**config.mk**
```make
export PLATFORM = asap7
export DESIGN_NAME = mips_pipe_ctrl_flat
export DESIGN_NICKNAME = d
export VERILOG_FILES = /design/src/rtl/mips_pipe_ctrl_if.sv /design/src/rtl/mips_pipe_ctrl.sv /design/src/flat_wrapper.sv
export SDC_FILE = /design/constraint.sdc
export NUM_CORES = 1
export LEC_CHECK = 0
export ABC_AREA = 1
export BUFFER_PORTS_ARGS = -buffer_cell BUFx2_ASAP7_75t_R
export CORE_UTILIZATION = 50
export CORNER = WC
export DETAILED_ROUTE_END_ITERATION = 10
export GPL_ROUTABILITY_DRIVEN = 0
export PLACE_DENSITY = 0.85
export SLEW_MARGIN = 0
export SYNTH_ARGS = -nofsm -noshare
export SYNTH_HDL_FRONTEND = slang
export SYNTH_SLANG_ARGS = --single-unit
```
**constraint.sdc**
```tcl
# times in ps, capacitances in fF
create_clock -name clock -period 1475 [get_ports clock]
set_clock_uncertainty 20 [all_clocks]
set_input_delay 73.75 -clock clock [delete_from_list [all_inputs] [get_ports clock]]
set_output_delay 73.75 -clock clock [all_outputs]
set_load 5 [all_outputs]
```
**src/rtl/mips_pipe_ctrl_if.sv**
```systemverilog
// Pipeline-controller bus: fetch, redirect, stage IRs, forwarding and write-back signals.
// master = controller side, slave = core/ROM/environment side.
interface mips_pipe_ctrl_if #(
    parameter int PC_WIDTH  = 10,
    parameter int CNT_WIDTH = 16
);
    logic                 run;
    logic                 step;
    logic [31:0]          inst_in;
    logic                 redirect_valid;
    logic [PC_WIDTH-1:0]  redirect_pc;
    logic [PC_WIDTH-1:0]  pc_out;
    logic [31:0]          id_ir;
    logic [31:0]          ex_ir;
    logic [31:0]          mem_ir;
    logic [31:0]          wb_ir;
    logic [PC_WIDTH-1:0]  ex_pc;
    logic [1:0]           fwd_a;
    logic [1:0]           fwd_b;
    logic                 stall_out;
    logic                 wb_en;
    logic [4:0]           wb_dest;
    logic [CNT_WIDTH-1:0] retired;

    modport master (
        input  run, step, inst_in, redirect_valid, redirect_pc,
        output pc_out, id_ir, ex_ir, mem_ir, wb_ir, ex_pc,
               fwd_a, fwd_b, stall_out, wb_en, wb_dest, retired
    );

    modport slave (
        output run, step, inst_in, redirect_valid, redirect_pc,
        input  pc_out, id_ir, ex_ir, mem_ir, wb_ir, ex_pc,
               fwd_a, fwd_b, stall_out, wb_en, wb_dest, retired
    );
endinterface

```
**src/rtl/mips_pipe_ctrl.sv**
```systemverilog
// 5-stage MIPS pipeline controller: PC, ID/EX/MEM/WB IRs, forwarding, load-use stall, redirect squash.
// Latency: fetch to wb_ir in 4 advance cycles; load-use adds 1 bubble, redirect adds 2.
// Backpressure: none; run/step gate every register, stall holds pc and id_ir only.
module mips_pipe_ctrl #(
    parameter int PC_WIDTH  = 10,
    parameter int RESET_PC  = 0,
    parameter int CNT_WIDTH = 16
) (
    input  logic             clock,
    input  logic             reset,
    mips_pipe_ctrl_if.master bus
);

    localparam logic [PC_WIDTH-1:0] PC_RST = PC_WIDTH'(RESET_PC);

    typedef enum logic [2:0] {
        C_NONE, C_ALU, C_ADDI, C_LW, C_SW, C_BEQ, C_J
    } cls_t;

    function automatic cls_t op_class(input logic [31:0] ir);
        cls_t c;
        c = C_NONE;
        case (ir[31:26])
            6'h00:   if (ir[5:0] == 6'h20 || ir[5:0] == 6'h22) c = C_ALU;
            6'h08:   c = C_ADDI;
            6'h23:   c = C_LW;
            6'h2B:   c = C_SW;
            6'h04:   c = C_BEQ;
            6'h02:   c = C_J;
            default: c = C_NONE;
        endcase
        return c;
    endfunction

    // Source/destination helpers return 0 for "none", since $0 never creates a hazard.
    function automatic logic [4:0] src_a(input logic [31:0] ir);
        cls_t c;
        c = op_class(ir);
        return (c == C_NONE || c == C_J) ? 5'd0 : ir[25:21];
    endfunction

    function automatic logic [4:0] src_b(input logic [31:0] ir);
        cls_t c;
        c = op_class(ir);
        return (c == C_ALU || c == C_SW || c == C_BEQ) ? ir[20:16] : 5'd0;
    endfunction

    function automatic logic [4:0] dst(input logic [31:0] ir);
        cls_t c;
        c = op_class(ir);
        if (c == C_ALU)                    return ir[15:11];
        else if (c == C_ADDI || c == C_LW) return ir[20:16];
        else                               return 5'd0;
    endfunction

    logic [PC_WIDTH-1:0]  r_pc;
    logic [PC_WIDTH-1:0]  r_id_pc;
    logic [PC_WIDTH-1:0]  r_ex_pc;
    logic [31:0]          r_id_ir;
    logic [31:0]          r_ex_ir;
    logic [31:0]          r_mem_ir;
    logic [31:0]          r_wb_ir;
    logic [CNT_WIDTH-1:0] r_retired;

    logic       w_adv;
    logic       w_ld_use;
    logic [4:0] w_ex_dst;
    logic [4:0] w_mem_dst;
    logic [4:0] w_wb_dst;
    logic [4:0] w_ex_ra;
    logic [4:0] w_ex_rb;
    logic [4:0] w_id_ra;
    logic [4:0] w_id_rb;

    assign w_adv     = bus.run | bus.step;
    assign w_ex_dst  = dst(r_ex_ir);
    assign w_mem_dst = dst(r_mem_ir);
    assign w_wb_dst  = dst(r_wb_ir);
    assign w_ex_ra   = src_a(r_ex_ir);
    assign w_ex_rb   = src_b(r_ex_ir);
    assign w_id_ra   = src_a(r_id_ir);
    assign w_id_rb   = src_b(r_id_ir);

    assign w_ld_use = (op_class(r_ex_ir) == C_LW) && (w_ex_dst != 5'd0) &&
                      ((w_id_ra == w_ex_dst) || (w_id_rb == w_ex_dst));

    // A load in MEM has no result yet; it is only forwardable once it reaches WB.
    function automatic logic [1:0] fwd_sel(input logic [4:0] r, input logic mem_is_lw,
                                           input logic [4:0] mem_dst, input logic [4:0] wb_dst);
        if (r == 5'd0)                      return 2'b00;
        else if (mem_dst == r && !mem_is_lw) return 2'b01;
        else if (wb_dst == r)               return 2'b10;
        else                                return 2'b00;
    endfunction

    always_ff @(posedge clock or negedge reset) begin
        if (!reset) begin
            r_pc      <= PC_RST;
            r_id_pc   <= PC_RST;
            r_ex_pc   <= PC_RST;
            r_id_ir   <= '0;
            r_ex_ir   <= '0;
            r_mem_ir  <= '0;
            r_wb_ir   <= '0;
            r_retired <= '0;
        end else if (w_adv) begin
            r_mem_ir <= r_ex_ir;
            r_wb_ir  <= r_mem_ir;
            if (op_class(r_wb_ir) != C_NONE && r_retired != '1)
                r_retired <= r_retired + CNT_WIDTH'(1);
            if (bus.redirect_valid) begin
                r_pc    <= bus.redirect_pc;
                r_id_ir <= '0;
                r_ex_ir <= '0;
            end else if (w_ld_use) begin
                r_ex_ir <= '0;
            end else begin
                r_pc    <= r_pc + PC_WIDTH'(1);
                r_id_pc <= r_pc;
                r_id_ir <= bus.inst_in;
                r_ex_ir <= r_id_ir;
                r_ex_pc <= r_id_pc;
            end
        end
    end

    assign bus.pc_out    = r_pc;
    assign bus.id_ir     = r_id_ir;
    assign bus.ex_ir     = r_ex_ir;
    assign bus.mem_ir    = r_mem_ir;
    assign bus.wb_ir     = r_wb_ir;
    assign bus.ex_pc     = r_ex_pc;
    assign bus.fwd_a     = fwd_sel(w_ex_ra, op_class(r_mem_ir) == C_LW, w_mem_dst, w_wb_dst);
    assign bus.fwd_b     = fwd_sel(w_ex_rb, op_class(r_mem_ir) == C_LW, w_mem_dst, w_wb_dst);
    assign bus.stall_out = w_ld_use;
    assign bus.wb_en     = (w_wb_dst != 5'd0);
    assign bus.wb_dest   = w_wb_dst;
    assign bus.retired   = r_retired;

endmodule

```
**src/flat_wrapper.sv**
```systemverilog
// flat-port wrapper written by rule: the top's interface ports become plain ports
module mips_pipe_ctrl_flat 
#(
    parameter int PC_WIDTH  = 10,
    parameter int RESET_PC  = 0,
    parameter int CNT_WIDTH = 16
)
  (clock, reset, bus_run, bus_step, bus_inst_in, bus_redirect_valid, bus_redirect_pc, bus_pc_out, bus_id_ir, bus_ex_ir, bus_mem_ir, bus_wb_ir, bus_ex_pc, bus_fwd_a, bus_fwd_b, bus_stall_out, bus_wb_en, bus_wb_dest, bus_retired);
  mips_pipe_ctrl_if #(.PC_WIDTH(PC_WIDTH), .CNT_WIDTH(CNT_WIDTH)) bus_i ();
  input  logic clock;
  input  logic reset;
  input wire logic [$bits(bus_i.run)-1:0] bus_run;
  input wire logic [$bits(bus_i.step)-1:0] bus_step;
  input wire logic [$bits(bus_i.inst_in)-1:0] bus_inst_in;
  input wire logic [$bits(bus_i.redirect_valid)-1:0] bus_redirect_valid;
  input wire logic [$bits(bus_i.redirect_pc)-1:0] bus_redirect_pc;
  output wire logic [$bits(bus_i.pc_out)-1:0] bus_pc_out;
  output wire logic [$bits(bus_i.id_ir)-1:0] bus_id_ir;
  output wire logic [$bits(bus_i.ex_ir)-1:0] bus_ex_ir;
  output wire logic [$bits(bus_i.mem_ir)-1:0] bus_mem_ir;
  output wire logic [$bits(bus_i.wb_ir)-1:0] bus_wb_ir;
  output wire logic [$bits(bus_i.ex_pc)-1:0] bus_ex_pc;
  output wire logic [$bits(bus_i.fwd_a)-1:0] bus_fwd_a;
  output wire logic [$bits(bus_i.fwd_b)-1:0] bus_fwd_b;
  output wire logic [$bits(bus_i.stall_out)-1:0] bus_stall_out;
  output wire logic [$bits(bus_i.wb_en)-1:0] bus_wb_en;
  output wire logic [$bits(bus_i.wb_dest)-1:0] bus_wb_dest;
  output wire logic [$bits(bus_i.retired)-1:0] bus_retired;
  assign bus_i.run = bus_run;
  assign bus_i.step = bus_step;
  assign bus_i.inst_in = bus_inst_in;
  assign bus_i.redirect_valid = bus_redirect_valid;
  assign bus_i.redirect_pc = bus_redirect_pc;
  assign bus_pc_out = bus_i.pc_out;
  assign bus_id_ir = bus_i.id_ir;
  assign bus_ex_ir = bus_i.ex_ir;
  assign bus_mem_ir = bus_i.mem_ir;
  assign bus_wb_ir = bus_i.wb_ir;
  assign bus_ex_pc = bus_i.ex_pc;
  assign bus_fwd_a = bus_i.fwd_a;
  assign bus_fwd_b = bus_i.fwd_b;
  assign bus_stall_out = bus_i.stall_out;
  assign bus_wb_en = bus_i.wb_en;
  assign bus_wb_dest = bus_i.wb_dest;
  assign bus_retired = bus_i.retired;
  mips_pipe_ctrl #(.PC_WIDTH(PC_WIDTH), .RESET_PC(RESET_PC), .CNT_WIDTH(CNT_WIDTH)) u_core (.clock(clock), .reset(reset), .bus(bus_i));
endmodule
```
**asap7_excerpts/config.mk**
```make
# Some lines of asap7/config.mk
# The design's config.mk overrides what is set with ?=.
export DONT_USE_CELLS          = *x1p*_ASAP7* *xp*_ASAP7*
export DONT_USE_CELLS          += SDF* ICG*
export MIN_ROUTING_LAYER       ?= M2
export MIN_CLK_ROUTING_LAYER   ?= M4
export MAX_ROUTING_LAYER       ?= M7
```
**asap7_excerpts/tech.lef**
```lef
# Some lines of asap7/lef/asap7_tech_1x_201209.lef
LAYER M2
  TYPE ROUTING ;
  DIRECTION HORIZONTAL ;
  WIDTH 0.018 ;
  PITCH 0.045 0.036 ;
END M2
LAYER M3
  TYPE ROUTING ;
  DIRECTION VERTICAL ;
  PITCH 0.036 ;
  WIDTH 0.018 ;
END M3
LAYER M4
  TYPE ROUTING ;
  DIRECTION HORIZONTAL ;
  PITCH 0.048 ;
  WIDTH 0.024 ;
END M4
LAYER M5
  TYPE ROUTING ;
  DIRECTION VERTICAL ;
  PITCH 0.048 ;
  WIDTH 0.024 ;
END M5
LAYER M6
  TYPE ROUTING ;
  DIRECTION HORIZONTAL ;
  PITCH 0.064 ;
  WIDTH 0.032 ;
END M6
LAYER M7
  TYPE ROUTING ;
  DIRECTION VERTICAL ;
  PITCH 0.064 ;
  WIDTH 0.032 ;
  TYPE ROUTING ;
  DIRECTION VERTICAL ;
END M7
# Some lines of asap7/lef/asap7sc7p5t_28_R_1x_220121a.lef
SITE asap7sc7p5t
  CLASS CORE ;
  SIZE 0.054 BY 0.270 ;
END asap7sc7p5t
```
**asap7_excerpts/setRC.tcl**
```tcl
# Some lines of asap7/setRC.tcl
# kohm/um and fF/um, for estimates until the routed wires are extracted.
set_layer_rc -layer M2 -resistance 4.62311E-02 -capacitance 1.84542E-01
set_layer_rc -layer M3 -resistance 3.63251E-02 -capacitance 1.53955E-01
set_layer_rc -layer M4 -resistance 2.03083E-02 -capacitance 1.89434E-01
set_layer_rc -layer M5 -resistance 1.93005E-02 -capacitance 1.71593E-01
set_layer_rc -layer M6 -resistance 1.18619E-02 -capacitance 1.76146E-01
set_layer_rc -layer M7 -resistance 1.25311E-02 -capacitance 1.47030E-01
set_wire_rc -signal -resistance 3.23151E-02 -capacitance 1.73323E-01
set_wire_rc -clock -resistance 5.13971E-02 -capacitance 1.44549E-01
```
**asap7_excerpts/cells.lib**
```liberty
/* Parts of the Liberty data used for synthesis and timing (excerpt, values as in the source).
   Cells: for some kinds of gate, the type with the most instances after synthesis of run 1. Some
   cells of the worst setup path after layout of run 1 are included. Some of that path's arcs have
   their delay table, with only the index points near the path's slews and loads. Units and nominal
   conditions, the same in each file, are given once. Other cells, attributes and tables are
   omitted. */
/* asap7/lib/NLDM/asap7sc7p5t_INVBUF_RVT_SS_nldm_220122.lib.gz */
library (asap7sc7p5t_INVBUF_RVT_SS_nldm_211120) {
  delay_model : table_lookup;
  capacitive_load_unit (1,ff);
  leakage_power_unit : "1pW";
  time_unit : "1ps";
  voltage_unit : "1V";
  input_threshold_pct_fall : 50;
  input_threshold_pct_rise : 50;
  nom_temperature : 100;
  nom_voltage : 0.63;
  output_threshold_pct_fall : 50;
  output_threshold_pct_rise : 50;
  slew_lower_threshold_pct_fall : 10;
  slew_lower_threshold_pct_rise : 10;
  slew_upper_threshold_pct_fall : 90;
  slew_upper_threshold_pct_rise : 90;
  operating_conditions (PVT_0P63V_100C) {
    process : 1;
    temperature : 100;
    voltage : 0.63;
  }
  cell (INVx1_ASAP7_75t_R) {
    area : 0.04374;
    leakage_power () {
      value : 707.158;
    }
    pin (Y) {
      direction : output;
      function : "!A";
    }
    pin (A) {
      direction : input;
      capacitance : 0.578766;
    }
  }
}
/* asap7/lib/NLDM/asap7sc7p5t_OA_RVT_SS_nldm_211120.lib.gz */
library (asap7sc7p5t_OA_RVT_SS_nldm_211120) {
  cell (OAI21x1_ASAP7_75t_R) {
    area : 0.11664;
    leakage_power () {
      value : 1909.21;
    }
    pin (Y) {
      direction : output;
      function : "(!A1 * !A2) + (!B)";
    }
    pin (A1) {
      direction : input;
      capacitance : 1.02824;
    }
    pin (A2) {
      direction : input;
      capacitance : 0.874367;
    }
    pin (B) {
      direction : input;
      capacitance : 1.16756;
    }
  }
}
/* asap7/lib/NLDM/asap7sc7p5t_SEQ_RVT_SS_nldm_220123.lib */
library (asap7sc7p5t_SEQ_RVT_SS_nldm_220123) {
  lu_table_template (delay_template_7x7) {
    variable_1 : input_net_transition;
    variable_2 : total_output_net_capacitance;
  }
  cell (DFFASRHQNx1_ASAP7_75t_R) {
    area : 0.37908;
    leakage_power () {
      value : 4004.39;
    }
    pin (QN) {
      direction : output;
      function : "IQN";
      timing () {
        related_pin : "CLK";
        timing_sense : non_unate;
        timing_type : rising_edge;
        cell_fall (delay_template_7x7) {
          index_1 ("20, 40, 80");
          index_2 ("5.76, 11.52, 23.04");
          values ( \
            "129.978, 162.66, 220.817", \
            "136.878, 169.595, 227.733", \
            "147.952, 180.674, 238.76" \
          );
        }
      }
    }
    pin (CLK) {
      direction : input;
      capacitance : 0.433982;
    }
    pin (D) {
      direction : input;
      capacitance : 0.527811;
    }
    pin (RESETN) {
      direction : input;
      capacitance : 0.704025;
    }
    pin (SETN) {
      direction : input;
      capacitance : 1.02641;
    }
    ff (IQN,IQNN) {
      clear : "!SETN";
      clocked_on : "CLK";
      next_state : "!D";
      preset : "!RESETN";
    }
  }
}
/* asap7/lib/NLDM/asap7sc7p5t_SIMPLE_RVT_SS_nldm_211120.lib.gz */
library (asap7sc7p5t_SIMPLE_RVT_SS_nldm_211120) {
  lu_table_template (delay_template_7x7_x1) {
    variable_1 : input_net_transition;
    variable_2 : total_output_net_capacitance;
  }
  cell (AND2x2_ASAP7_75t_R) {
    area : 0.08748;
    pin (Y) {
      direction : output;
      function : "(A * B)";
      timing () {
        related_pin : "B";
        timing_sense : positive_unate;
        timing_type : combinational;
        cell_fall (delay_template_7x7_x1) {
          index_1 ("20, 40, 80");
          index_2 ("1.44, 2.88, 5.76");
          values ( \
            "33.7086, 38.4094, 46.3877", \
            "40.9098, 45.5245, 53.4123", \
            "52.0512, 57.0897, 65.2995" \
          );
        }
      }
    }
    pin (A) {
      direction : input;
      capacitance : 0.447496;
    }
    pin (B) {
      direction : input;
      capacitance : 0.490388;
    }
  }
  cell (NAND2x1_ASAP7_75t_R) {
    area : 0.08748;
    leakage_power () {
      value : 1019.9;
    }
    pin (Y) {
      direction : output;
      function : "(!A) + (!B)";
    }
    pin (A) {
      direction : input;
      capacitance : 0.924899;
    }
    pin (B) {
      direction : input;
      capacitance : 0.924444;
    }
  }
  cell (NAND2x2_ASAP7_75t_R) {
    area : 0.1458;
    pin (Y) {
      direction : output;
      function : "(!A) + (!B)";
      timing () {
        related_pin : "A";
        timing_sense : negative_unate;
        timing_type : combinational;
        cell_rise (delay_template_7x7_x1) {
          index_1 ("80, 160");
          index_2 ("1.44, 2.88, 5.76");
          values ( \
            "36.1558, 43.7543, 56.1302", \
            "49.1824, 59.5327, 76.3554" \
          );
        }
      }
    }
    pin (A) {
      direction : input;
      capacitance : 1.79122;
    }
    pin (B) {
      direction : input;
      capacitance : 1.91095;
    }
  }
  cell (NOR2x1_ASAP7_75t_R) {
    area : 0.08748;
    leakage_power () {
      value : 1352.53;
    }
    pin (Y) {
      direction : output;
      function : "(!A * !B)";
    }
    pin (A) {
      direction : input;
      capacitance : 0.940205;
    }
    pin (B) {
      direction : input;
      capacitance : 0.955654;
    }
  }
  cell (OR3x1_ASAP7_75t_R) {
    area : 0.08748;
    pin (Y) {
      direction : output;
      function : "(A) + (B) + (C)";
      timing () {
        related_pin : "A";
        timing_sense : positive_unate;
        timing_type : combinational;
        cell_fall (delay_template_7x7_x1) {
          index_1 ("40, 80");
          index_2 ("1.44, 2.88, 5.76");
          values ( \
            "54.2611, 63.2867, 78.7947", \
            "64.1409, 73.3708, 89.0467" \
          );
        }
      }
    }
    pin (A) {
      direction : input;
      capacitance : 0.549179;
    }
    pin (B) {
      direction : input;
      capacitance : 0.510903;
    }
    pin (C) {
      direction : input;
      capacitance : 0.511424;
    }
  }
}
```
Word level (Yosys, flattened, before mapping)
Cells that the tools add are included.
- input bits: 47
- bits in registers: 174
- equality and inequality tests: 52
- bitwise operators: 3
- mux-type cells: 31
- reduce and logical (&&, ||, !) cells: 34
- $add $sub $neg: 2
- operator list (kind ; count):
    32-bit 2-to-1 mux ; 4
    6-bit == test, second input constant ; 16
    3-bit case mux with 6 select lines ; 4
    5-bit 2-to-1 mux ; 10
    5-bit == test ; 6
    6-bit by 2-bit == test with 1-bit output, second input constant ; 4
    6-bit by 3-bit == test with 1-bit output, second input constant ; 4
    6-bit by 4-bit == test with 1-bit output, second input constant ; 4
    6-bit logical NOT ; 4
    10-bit 2-to-1 mux ; 2
    3-bit by 2-bit == test with 1-bit output, second input constant ; 6
    3-bit == test, second input constant ; 6
    16-bit by 1-bit adder with 16-bit output, second input constant ; 1
    16-bit != test, second input constant ; 1
    1-bit logical OR ; 14
    3-bit by 1-bit == test with 1-bit output, second input constant ; 4
    2-bit 2-to-1 mux ; 6
    10-bit by 1-bit adder with 10-bit output, second input constant ; 1
    5-bit logical NOT ; 2
    5-bit nonzero test ; 2
    3-bit logical NOT ; 2
    1-bit logical AND ; 5
    1-bit 2-to-1 mux ; 4
    2-bit AND reduction ; 2
    other kinds (7) ; 8

Depth between registers and ports, before layout
Gate-level depths: netlist of run 1.
- depth in word-level cells: 13
- mapped depth: 17
- depth with buffers taken out: 15

Worst setup path before layout of run 1
Ideal clock, no wire load.
- path kind: reg-to-reg
- start point: register u_core.r_id_ir[30], in the netlist u_core.bus.id_ir[30]
- end point: register u_core.r_id_pc[0]
- data arrival time: 621.4 ps
- clock period less this slack: 680.2 ps
- data required time: 1416.2 ps
- path buffers: 1
- cell stages (with the launch flop): 14
- slack: 794.8 ps
- cell sequence: DFFASRHQNx1 INVx3 NOR2x2 NAND3x1 NAND2x2 NOR2x2 AOI21x1 XOR2x2 NOR2x1 NAND3x1 AOI21x1 NOR2x2 BUFx4f OAI21x1
- longest elaborated chain between the ends: 11
- elaborated cells between the ends (all ways): 23
- ends and longest elaborated chain (item ; RTL line ; source):
    start: declaration ; mips_pipe_ctrl.sv:59 ; logic [31:0] r_id_ir;
    start signal: assignment ; mips_pipe_ctrl.sv:120 ; r_id_ir <= bus.inst_in;
    6-bit by 2-bit == test with 1-bit output, or another cell as far along ; mips_pipe_ctrl.sv:23 ; case (ir[31:26])
    3-bit case mux with 6 select lines (*) ; mips_pipe_ctrl.sv:23 ;
    3-bit by 1-bit == test with 1-bit output / 3-bit == test (equally long branches) ; mips_pipe_ctrl.sv:45 ; return (c == C_ALU || c == C_SW || c == C_BEQ) ? ir[20:16] : 5'd0;
    1-bit logical OR (2 in a row) ; mips_pipe_ctrl.sv:45 ;
    5-bit 2-to-1 mux ; mips_pipe_ctrl.sv:45 ;
    5-bit == test ; mips_pipe_ctrl.sv:85 ; ((w_id_ra == w_ex_dst) || (w_id_rb == w_ex_dst));
    1-bit logical OR (*) ; mips_pipe_ctrl.sv:85 ;
    1-bit logical AND (*) ; mips_pipe_ctrl.sv:84 ; assign w_ld_use = (op_class(r_ex_ir) == C_LW) && (w_ex_dst != 5'd0) &&
    via bus_stall_out ; flat_wrapper.sv:25 ; output wire logic [$bits(bus_i.stall_out)-1:0] bus_stall_out;
    1-bit NOT (no source line) (*) ; n/a ;
    3-bit AND reduction (no source line) (*) ; n/a ;
    end signal: assignment ; mips_pipe_ctrl.sv:119 ; r_id_pc <= r_pc;
    end: declaration ; mips_pipe_ctrl.sv:57 ; logic [PC_WIDTH-1:0] r_id_pc;
The timed path passes the listed nets; every way through them passes the cells marked *.
A chain may end at the register's enable or synchronous reset.

Worst setup path in the final report of run 1
- start point: register u_core.r_ex_ir[28], in the netlist u_core.bus.ex_ir[28]
- end point: output port bus_fwd_a[0]
- longest elaborated chain between the ends: 9
- elaborated cells between the ends (all ways): 16
- ends and longest elaborated chain (item ; RTL line ; source):
    start: declaration ; mips_pipe_ctrl.sv:60 ; logic [31:0] r_ex_ir;
    start signal: assignment ; mips_pipe_ctrl.sv:121 ; r_ex_ir <= r_id_ir;
    6-bit by 2-bit == test with 1-bit output, or another cell as far along ; mips_pipe_ctrl.sv:23 ;
    3-bit case mux with 6 select lines (*) ; mips_pipe_ctrl.sv:23 ;
    3-bit == test / 3-bit logical NOT (equally long branches) ; mips_pipe_ctrl.sv:39 ; return (c == C_NONE || c == C_J) ? 5'd0 : ir[25:21];
    1-bit logical OR (*) ; mips_pipe_ctrl.sv:39 ;
    5-bit 2-to-1 mux (*) ; mips_pipe_ctrl.sv:39 ;
    5-bit == test ; mips_pipe_ctrl.sv:91 ; else if (mem_dst == r && !mem_is_lw) return 2'b01;
    1-bit logical AND ; mips_pipe_ctrl.sv:91 ;
    2-bit 2-to-1 mux ; mips_pipe_ctrl.sv:91 ;
    2-bit 2-to-1 mux (*) ; mips_pipe_ctrl.sv:90 ; if (r == 5'd0) return 2'b00;
    end: declaration ; flat_wrapper.sv:23 ; output wire logic [$bits(bus_i.fwd_a)-1:0] bus_fwd_a;
Every way passes the cells marked *; elsewhere a longest branch is shown, timed or not.

Use of the excerpt's cells after synthesis of run 1
- instances and area (cell ; count ; total area (um^2)):
    DFFASRHQNx1 ; 174 ; 65.960
    INVx1 ; 163 ; 7.130
    NOR2x1 ; 98 ; 8.573
    NAND2x1 ; 86 ; 7.523
    OAI21x1 ; 77 ; 8.981
    NAND2x2 ; 70 ; 10.206
    AND2x2 ; 20 ; 1.750
    OR3x1 ; 6 ; 0.525
    other types (27) ; 304 ; 36.042
    total ; 998 ; 146.689

Cell delays on the worst setup path of the routed design of run 1
With extracted wires. A load is pins plus wire; the timer also models wire resistance, so a delay can differ from the table's value at that load.
- path kind: reg-to-output
- clock arrival at the launching flip-flop: 128.2 ps
- arcs (cell ; arc ; edges ; wire delay to the input (ps) ; input transition (ps) ; fanout ; load (fF) ; cell delay (ps) ; arrival at the output (ps)):
    DFFASRHQNx1 ; CLK -> QN ; rise -> fall ; 0.0 ; 26.4 ; 6 ; 7.43 ; 141.4 ; 269.6
    NAND2x2 ; A -> Y ; fall -> rise ; 0.6 ; 105.9 ; 2 ; 4.61 ; 56.9 ; 327.1
    NOR3x2 ; C -> Y ; rise -> fall ; 0.5 ; 65.4 ; 6 ; 7.93 ; 54.6 ; 382.3
    NAND2x1 ; B -> Y ; fall -> rise ; 0.8 ; 63.2 ; 1 ; 1.30 ; 33.6 ; 416.6
    NAND3x1 ; C -> Y ; rise -> fall ; 0.2 ; 39.3 ; 6 ; 6.08 ; 43.5 ; 460.3
    OR3x1 ; A -> Y ; fall -> fall ; 0.7 ; 66.6 ; 5 ; 4.07 ; 76.1 ; 537.1
    NAND2x1 ; B -> Y ; fall -> rise ; 0.5 ; 54.6 ; 3 ; 3.01 ; 44.8 ; 582.4
    XNOR2x2 ; B -> Y ; rise -> fall ; 0.2 ; 56.8 ; 1 ; 0.93 ; 62.6 ; 645.2
    NAND2x1 ; A -> Y ; fall -> rise ; 0.1 ; 16.3 ; 1 ; 1.37 ; 23.3 ; 668.5
    NOR3x1 ; B -> Y ; rise -> fall ; 0.1 ; 30.0 ; 2 ; 2.02 ; 29.8 ; 698.5
    AND2x2 ; B -> Y ; fall -> fall ; 0.3 ; 36.3 ; 1 ; 0.58 ; 36.8 ; 735.6
    BUFx2 ; A -> Y ; fall -> fall ; 0.0 ; 11.3 ; 1 ; 5.33 ; 40.8 ; 776.5
- data arrival time: 777.1 ps
- data required time: 1381.2 ps
- slack: 604.1 ps

==> results.toml, run 1 <==
[worst_setup_path]
critPathLaunch = "u_core.bus.ex_ir[28]"
crit_type = "reg2out"
arrival_ps = 777
cp-endpoint = "bus_fwd_a[0]"
cp-start-kind = "flip-flop"
reg2reg_depth = 14
critPathRequiredTime_ps = 1381
rrSetupSlack_ps = 624
worstReg2RegEnd = "u_core.bus.id_ir[6]"
critPathCaptureType = "primary output"
rr_startpoint = "u_core.bus.ex_ir[28]"
critPathMaxFanout = 6

[min_path]
hold_class = "in2reg"

[place]
place_area_um2 = 171
hpwlAfterDp_um = 2380
dpl.cell_count = 1484
portBuffers = 221

[cells_and_area]
fill_cells = 1396
area_growth_pct = 24.2
fin_nets = 1499
drive_above_1_share_pct = 35.4
diodes = 0
final_cells = 1591
fin_area_um2 = 182

[route]
vias_per_cell = 6.42
drt-initial-drc-count = 297
ant_nets = 0
drt_pass1_iterations = 4
avgRoutedWirePerCell_um = 1.97
drc = 0
route.m4.wl_um = 316
wl_m3_um = 1590
routedLengthm2_um = 1110
routed_wl_um = 3140
num_vias = 10200

[grt]
grt_max_degree = 90
grt.total_usage_pct = 10.7
grt_pass1_wl_um = 4970
gr-total-overflow = 0
grt_pass1_vias = 9533

[cts]
cts_root_buf = "BUFx4"
ctsLongestPathBuffers = 2
clock_sinks = 174
hold_buffers = 67
clk_latency_ps = 129
postCtsSetupBuffers = 0
cts_buffers = 17
cts_tree = "built"
clk_pin_slew_ps = 26
htreeDepth = 4

[floorplan]
fp.dieW_um = 19.1
core_region_area_um2 = 290
dieHeight_um = 19.1
initial_core_util_pct = 50.5
rows = 63
ios = 222
design.die.area_um2 = 366

[synth]
synth.distinct_cells = 35
yosysWarningCount = 1
synth_cells = 998
syn_area_per_cell_um2 = 0.147
synth_area_um2 = 147
ys_ff_latch = 174
yosysSeqAreaShare_pct = 45.0

[pwr]
power_density_nw_per_um2 = 1550
ir_worst_vdd_mv = 0.773
p_leak_nw = 1920

[timing]
tightest_slew_ps = 267
period_needed_ps = 871
period_share_pct = 59.0
slew_violations = 0
setup_viol = 0
rsz0062_at_grt = "false"
hold_viol_final = 0
fmax_mhz = 1150
fin_setup_tns_ps = 0
slew_headroom_pct = 16.7

[run_status]
status = "finished, final reports clean"

[run]
drv_cap = 0
kinds of logic (layout without fill, tap and decap cells):
| group | count (synthesis) | after routing | share of synthesized area (%) |
|---|---|---|---|
| xor gates and xnor gates | 50 | 50 | 5.47 |
| DFF | 174 | 174 | 45.0 |
| other | 1 | 174 | 0.0298 |
| buffers and inverters | 230 | 524 | 8.91 |
| and+or+nand+nor | 331 | 331 | 24.5 |
| AOI/OAI and AO/OA | 212 | 212 | 16.1 |
routing by layer:
layer	global-route usage (%)	share of wire, %	up-vias
M7	0	0	-
M6	0	0	0
M5	3.14	4.1	0
M4	3.25	10	165
M3	21.8	51	656
M2	24.2	35	5579
M1	-	-	3820
through the flow:
stage | setup WS (ps) | hold WS, ps | power (mW) | util, %
2_1_floorplan | 795 | 25.5 | 0.170 | -
4_1_cts | 603 | 0.770 | 0.284 | 62.6
6_report | 604 | 8.58 | 0.283 | 62.8
3_3_place_gp | 662 | 66.5 | 0.189 | 58.8
5_1_grt | 571 | 0.373 | 0.292 | 62.8
3_5_place_dp | 645 | 66.7 | 0.190 | 58.8
worst min-delay path by stage:
| stage | from | to | cells after the start |
|---|---|---|---|
| 2_1_floorplan | reset | u_core.bus.ex_ir[0] | 0 |
| 3_3_place_gp | u_core.r_id_pc[5] | u_core.r_id_pc[5] | 1 |
| 3_5_place_dp | u_core.r_id_pc[5] | u_core.bus.ex_pc[5] | 1 |
| 4_1_cts | bus_inst_in[31] | u_core.bus.id_ir[31] | 5 |
| 5_1_grt | bus_inst_in[22] | u_core.bus.id_ir[22] | 5 |
| 6_report | bus_inst_in[22] | u_core.bus.id_ir[22] | 5 |
cell type report:
type	count	area [µm²]	area share, %
flip-flops and latches	174	66.0	36.2
well taps	126	3.67	2.02
multi-input cells	593	67.6	37.1
tie cells	174	7.61	4.18
clock buffers	20	3.92	2.15
repair buffers	305	22.7	12.4
inverters	187	8.68	4.76
clock inverters	12	2.04	1.12
power by group:
| group | switching (mW) | internal (mW) | total [mW] |
|---|---|---|---|
| sequential | 0.0107 | 0.0884 | 0.0995 |
| clock | 0.0441 | 0.0472 | 0.0914 |
| combinational | 0.0578 | 0.0327 | 0.0919 |
sequential cells by signal, summed over array words and instances (netlist names):
register / cells
u_core.r_id_pc: 10
u_core.bus.mem_ir: 32
u_core.bus.ex_pc: 10
u_core.bus.wb_ir: 32
u_core.bus.id_ir: 32
u_core.bus.pc_out: 10
u_core.bus.retired: 16
u_core.bus.ex_ir: 32
synthesized netlist by cell type (all sizes together):
master     count  area (µm²)
NAND3         16        2.57
BUF           43        4.42
OAI21         77        8.98
AOI21         12        1.40
OR3            6       0.525
NOR2         105        9.59
INV          187        8.65
OAI22         37        5.39
AO21          77        6.74
OR2            1      0.0875
DFFASRHQN    174        66.0
AND5           2       0.233
AO22           2       0.262
AND3           8       0.700
OR4            3       0.306
TIEHI          1      0.0437
XNOR2         12        1.92
OA21           4       0.408
OR5            2       0.233
NAND2        156        17.7
XOR2          38        6.09
AND2          20        1.75
AOI22          3       0.437
AND4           1       0.102
NOR3          11        2.16
worst max-delay path: stages, from the launching register on:
cell and delay, ps:
DFFASRHQNx1 141, NAND2x2 57, NOR3x2 55, NAND2x1 34, NAND3x1 43, OR3x1 76
NAND2x1 45, XNOR2x2 63, NAND2x1 23, NOR3x1 30, AND2x2 37, BUFx2 41
placed cells by master (no fill, tap or decap), types with 20 or more instances in the layout:
cell,n
XOR2x2,38
OAI22x1,37
NAND2x1,86
NOR2x1,98
BUFx2,296
OAI21x1,77
INVx1,162
NAND2x2,70
AO21x1,76
TIEHIx1,174
INVx2,21
DFFASRHQNx1,174
AND2x2,20
Power figures use the tool's default switching activity.
==> inputs of run 2 (changes only) <==
--- a/config.mk
+++ b/config.mk
@@ -5,13 +5,13 @@
 export SDC_FILE = /design/constraint.sdc
 export NUM_CORES = 1
 export LEC_CHECK = 0
-export ABC_AREA = 1
+export ABC_AREA = 0
 export BUFFER_PORTS_ARGS = -buffer_cell BUFx2_ASAP7_75t_R
 export CORE_UTILIZATION = 50
 export CORNER = WC
 export DETAILED_ROUTE_END_ITERATION = 10
 export GPL_ROUTABILITY_DRIVEN = 0
-export PLACE_DENSITY = 0.85
+export PLACE_DENSITY = 0.88
 export SLEW_MARGIN = 0
 export SYNTH_ARGS = -nofsm -noshare
 export SYNTH_HDL_FRONTEND = slang
==> constraint.sdc (replaced) <==
# times in ps, capacitances in fF
create_clock -name clock -period 800 [get_ports clock]
set_clock_uncertainty 20 [all_clocks]
set_input_delay 40 -clock clock [delete_from_list [all_inputs] [get_ports clock]]
set_output_delay 40 -clock clock [all_outputs]
set_load 5 [all_outputs]
==> run 2 against run 1 <==
  * The run now ends with negative hold slack unresolved
  * Core utilization increased by 0.66 points
  * Critical path type unchanged
  * Routed wire length increased by 12%
  * Critical endpoint is now bus_stall_out
  * Area after synthesis decreased by 3.4%
  * Design area decreased by 2.1%
  * Register-to-register slack got worse by 600 ps
  * Sequential share of layout area increased by 0.78 points
  * Critical path depth increased by 2
  * First-iteration DRC count increased by 53%
  * Non-clock buffer count increased by 89
  * Via count increased by 13%
  * Flip-flop and latch count unchanged
  * Combinational power increased by 99%
==> results.toml, run 2 <==
[timing]
setup_viol = 0
period_share_pct = 98.0
slew_headroom_pct = 6.90
fmax_mhz = 1280
hold_viol_final = 4
timing.final.ws_setup_ps = 16.1
finalHoldWorstSlack_ps = -7.29
period_needed_ps = 784
tightest_slew_ps = 298
slew_violations = 0

[grt]
grt_pass1_wl_um = 5320
grt.total_usage_pct = 11.5
grt_pass1_vias = 10200
gr-total-overflow = 0
grt_max_degree = 97

[pwr]
power_mw = 0.558
power_density_nw_per_um2 = 3130
p_leak_nw = 1770
ir_worst_vdd_mv = 1.25

[synth]
yosysWarningCount = 1
synth_comb_area_leader = "compound AO/OA/AOI/OAI gates"
synth_top_flop_cell = "DFFASRHQNx1"
ys_ff_latch = 174
yosys-top-cells-area = "DFFASRHQNx1 47%, NAND2x1 6.2%, INVx1 5.4%"
async_flop_share_pct = 100
synth_cells = 1014
synthXorXnorAreaFrac_pct = 3.20
yosysSeqAreaShare_pct = 46.5
synthSimpleGateAreaFrac_pct = 16.8
synth_area_um2 = 142
yosys.area_share.adder_pct = 0
synth_top_area_cell = "DFFASRHQNx1"
yosysTopAreaCellShare_pct = 46.5
synth_compound_area_share_pct = 20.9
yosys.cell_count.top_type = "INVx1"
synth_common_cells = "176 x INVx1, 174 x DFFASRHQNx1, 100 x NAND2x1"
synth.distinct_cells = 42
syn_area_per_cell_um2 = 0.140

[route]
num_vias = 11500
top_layer = "M7"
ant_nets = 0
vias_per_cell = 7.12
avgRoutedWirePerCell_um = 2.18
drt-initial-drc-count = 455
drc = 0
route.m4.wl_um = 505
routed_wl_um = 3520
wl_m3_um = 1770
drt_pass1_iterations = 4
routedLengthm2_um = 1100

[cts]
clk_latency_ps = 131
cts_root_buf = "BUFx4"
ctsLongestPathBuffers = 2
clk_pin_slew_ps = 26
cts_tree = "built"
htreeDepth = 4
cts_buffers = 17
clock_sinks = 174

[run]
drv_cap = 0

[cells_and_area]
fin_util_pct = 63.4
final-seq-area_um2 = 66.0
multiInputGateArea_um2 = 58.5
fin_nets = 1527
final_common_cell = "BUFx2"
drive_above_1_share_pct = 39.7
fill_cells = 1284
final_cells = 1616
diodes = 0
area_growth_pct = 25.8
layout_common_cells = "383 x BUFx2, 176 x INVx1, 174 x DFFASRHQNx1, 174 x TIEHIx1, 99 x NAND2x1"

[run_status]
status = "complete, but fails checks"
violations = "negative hold slack"

[worst_setup_path]
critPathRequiredTime_ps = 740
cp-start-kind = "flip-flop"
critPathMaxFanout = 13
crit_type = "reg2out"
critPathCaptureType = "primary output"
arrival_ps = 724

[floorplan]
ios = 222
fp.dieW_um = 18.8
rows = 62
design.die.area_um2 = 355
dieHeight_um = 18.8
initial_core_util_pct = 50.4
core_region_area_um2 = 281

[min_path]
hold_class = "in2async"

[place]
dp_slack_ps = 81.4
hpwlAfterDp_um = 2420
portBuffers = 221
dpl.cell_count = 1419
-- run 2: changes by cell type after synthesis, sizes merged, moves of 55 or more --
cell | previous run | this run
NOR2 | 105 | 16
AO32 | 0 | 67
BUF | 43 | 122
OA21 | 4 | 69
OAI21 | 77 | 22
NAND2 | 156 | 100
-- run 2: path summary, 6_finish.rpt --
kind | from | to | slack, ps | cells after the start
max | u_core.bus.id_ir[28] | bus_stall_out | 16 | 13
min | reset | u_core.bus.wb_ir[30] | -7 | 5
max reg2reg | u_core.bus.id_ir[28] | u_core.bus.id_ir[9] | 20 | 14
min reg2reg | u_core.bus.retired[15] | u_core.bus.retired[15] | 63 | 1
max in group asynchronous | reset | u_core.bus.ex_ir[19] | 650 | 5
min in group clock | bus_redirect_pc[8] | u_core.bus.pc_out[8] | 5 | 6
-- run 2: critical path, cell delays in order (launching register included) --
cell and delay (ps):
DFFASRHQNx1 106, BUFx3 43, INVx2 20, AND4x2 66
NOR3x2 38, BUFx6f 38, OA211x2 50, OAI21x1 26
OAI21x1 27, AO22x2 53, NAND2x2 32, BUFx12f 36
INVx1 13, BUFx2 41
-- run 2: stage by stage --
step	setup TNS, ps	instance area [µm²]
2_1_floorplan	0	149
3_3_place_gp	0	160
3_5_place_dp	0	160
4_1_cts	0	176
5_1_grt	-4.92	178
6_report	0	178
-- run 2: repair_timing --
action	4_1_cts	5_1_grt
endpoints found under the hold margin	120	11
cloned	1	3
hold buffers	125	11
setup endpoints to repair	3	4
setup buffers	8	18
pin swaps	2	9
-- run 2: power by group --
| group | internal [mW] | switching [mW] | total [mW] |
|---|---|---|---|
| sequential | 0.187 | 0.0260 | 0.213 |
| combinational | 0.0743 | 0.108 | 0.183 |
| clock | 0.0782 | 0.0838 | 0.162 |
| total | 0.339 | 0.217 | 0.558 |
-- run 2: final cells by class --
cell class	count	share of cell area, %
Sequential cell	174	37.0
Multi-Input combinational cell	538	32.8
Timing Repair Buffer	394	16.5
Inverter	181	4.48
Tie cell	174	4.27
Tap cell	124	2.03
Clock buffer	18	1.93
Clock inverter	13	0.981
-- run 2: kinds of logic after synthesis --
logic type | Yosys count
xor+xnor | 28
flops | 174
simple gates | 257
compound gates | 251
buf+inv | 303
other cells | 1
-- run 2: layer usage --
metal | global-route usage [%] | vias to the layer above
M1 | - | 4129
M2 | 26.4 | 6145
M3 | 22.9 | 1071
M4 | 3.63 | 158
M5 | 3.42 | 4
M6 | 0 | 2
M7 | 0 | -
==> inputs of run 3 (changes only) <==
--- a/config.mk
+++ b/config.mk
@@ -12,6 +12,7 @@
 export DETAILED_ROUTE_END_ITERATION = 10
 export GPL_ROUTABILITY_DRIVEN = 0
 export PLACE_DENSITY = 0.88
+export RECOVER_POWER = 100
 export SLEW_MARGIN = 0
 export SYNTH_ARGS = -nofsm -noshare
 export SYNTH_HDL_FRONTEND = slang
==> run 3 against run 2 <==
  * The flow finishes with violations (max-slew violations)
  * Flip-flop and latch count stayed put
  * Design area shrank 0.19%
  * Non-clock buffer count did not move
  * Combinational power barely moved
  * Die area unchanged
  * Critical path type unchanged
  * Highest routed layer unchanged
==> results.toml, run 3 (synthesized netlist as in run 2, its figures left out) <==
[run_status]
status = "complete, but fails checks"
violations = "max-slew violations"

[worst_setup_path]
cp-endpoint = "bus_stall_out"
cp-start-kind = "flip-flop"
critPathCaptureType = "primary output"
critPathMaxFanout = 13
reg2reg_depth = 13
critPathRequiredTime_ps = 740
rr_startpoint = "u_core.bus.id_ir[29]"
crit_type = "reg2out"
path_common_cell = "OAI21x1"
worstReg2RegEnd = "u_core.bus.id_ir[8]"
rrSetupSlack_ps = 24
crit_slowest_cell = "DFFASRHQNx1"
cpPeakStageDelay_ps = 108
arrival_ps = 722
critPathLaunch = "u_core.bus.id_ir[29]"
critical_path.cell_chain = "AND4x1 > AND5x2 > NOR3x2 > BUFx6f > OA211x2 > OAI21x1 > OAI21x1 > AO22x2 > NAND2x2 > BUFx12f > INVx1 > BUFx2"

[cts]
cts_root_buf = "BUFx4"
clk_latency_ps = 131
htreeDepth = 4
cts_buffers = 17
cts_tree = "built"
clock_sinks = 174
clk_pin_slew_ps = 29
ctsLongestPathBuffers = 2

[floorplan]
dieHeight_um = 18.8
design.die.area_um2 = 355
core_region_area_um2 = 281
rows = 62
initial_core_util_pct = 50.4
ios = 222
fp.dieW_um = 18.8

[grt]
use_m3_pct = 22.9
grt-busiest-layer = "M2"
grt_use_m2_pct = 26.4
gr-usage-m4_pct = 3.63
grt_pass1_vias = 10200
gr-total-overflow = 0
grt_max_degree = 97
grt_pass1_wl_um = 5320
grt.total_usage_pct = 11.5

[place]
portBuffers = 221
hpwlAfterDp_um = 2420
place_area_um2 = 160

[cells_and_area]
diodes = 0
layout_common_cells = "387 x BUFx2, 176 x INVx1, 174 x DFFASRHQNx1, 174 x TIEHIx1, 99 x NAND2x1"
fin_util_pct = 63.3
fin_nets = 1527
drive_above_1_share_pct = 39.7
final_common_cell = "BUFx2"
area_growth_pct = 25.5
fin_area_um2 = 178

[route]
routed_wl_um = 3510
drt-initial-drc-count = 434
vias_per_cell = 7.15
avgRoutedWirePerCell_um = 2.17
drc = 0
drt_pass1_iterations = 4
num_vias = 11500
ant_nets = 0

[min_path]
hold_class = "in2reg"

[run]
drv_cap = 0

[pwr]
p_leak_nw = 1760
ir_worst_vdd_mv = 1.26
power_density_nw_per_um2 = 3140

[timing]
slew_headroom_pct = -111
tightest_slew_ps = 674
period_share_pct = 97.8
hold_viol_final = 0
fmax_mhz = 1280
slew_violations = 339
setup_viol = 0
period_needed_ps = 782
finalHoldWorstSlack_ps = 5.00
fin_setup_tns_ps = 0
-- run 3: final cells by class --
| cell class | instances | area, µm² |
|---|---|---|
| Tie cell | 174 | 7.61 |
| Clock buffer | 18 | 3.44 |
| Tap cell | 124 | 3.62 |
| Timing Repair Buffer | 394 | 29.1 |
| Clock inverter | 13 | 1.75 |
| Sequential cell | 174 | 66.0 |
| Fill cell | 1291 | 103 |
| Inverter | 181 | 7.99 |
| Multi-Input combinational cell | 538 | 58.5 |
-- run 3: repair_timing --
item                       in CTS  in global routing
hold buffers                  125                 11
cloned                          1                  3
pin swaps                       2                  9
hold endpoints to repair      120                 11
setup buffers                   8                 18
setup endpoints to repair       3                  4
-- run 3: worst max-delay path: cells and delay by family (launching register included) --
kind,cells,cell delay [ps]
simple gates,4,198
compound gates,4,156
buf+inv,4,127
flops,1,108
-- run 3: worst min-delay path by stage --
stage / from / endpoint / slack [ps] / depth (start not counted)
finish: bus_inst_in[24] / u_core.bus.id_ir[24] / 5 / 5
global route: bus_inst_in[18] / u_core.bus.id_ir[18] / 0.1 / 5
CTS: bus_redirect_pc[2] / u_core.bus.pc_out[2] / 0.07 / 6
detailed placement: reset / u_core.bus.wb_ir[30] / 51 / 1
global placement: reset / u_core.bus.wb_ir[0] / 51 / 1
floorplan: reset / u_core.bus.ex_ir[0] / -8 / 0
-- run 3: power by group --
part	total, mW	switching (mW)	internal, mW
Clock	0.162	0.0837	0.0782
Sequential	0.213	0.0260	0.187
Combinational	0.184	0.108	0.0751
-- run 3: per-layer routing --
metal  up-vias  routed length [µm]
M7           -                   3
M3        1098                1760
M6           2                   0
M4         158                 506
M1        4128                   -
M5           4                 141
M2        6159                1100
-- run 3: metrics by stage --
stage	instances	power, mW	setup WS, ps
CTS	1584	0.554	2.84
detailed placement	1419	0.385	81.4
finish	1616	0.559	17.6
floorplan	1187	0.345	114
global placement	1419	0.383	99.2
global route	1616	0.574	-4.92
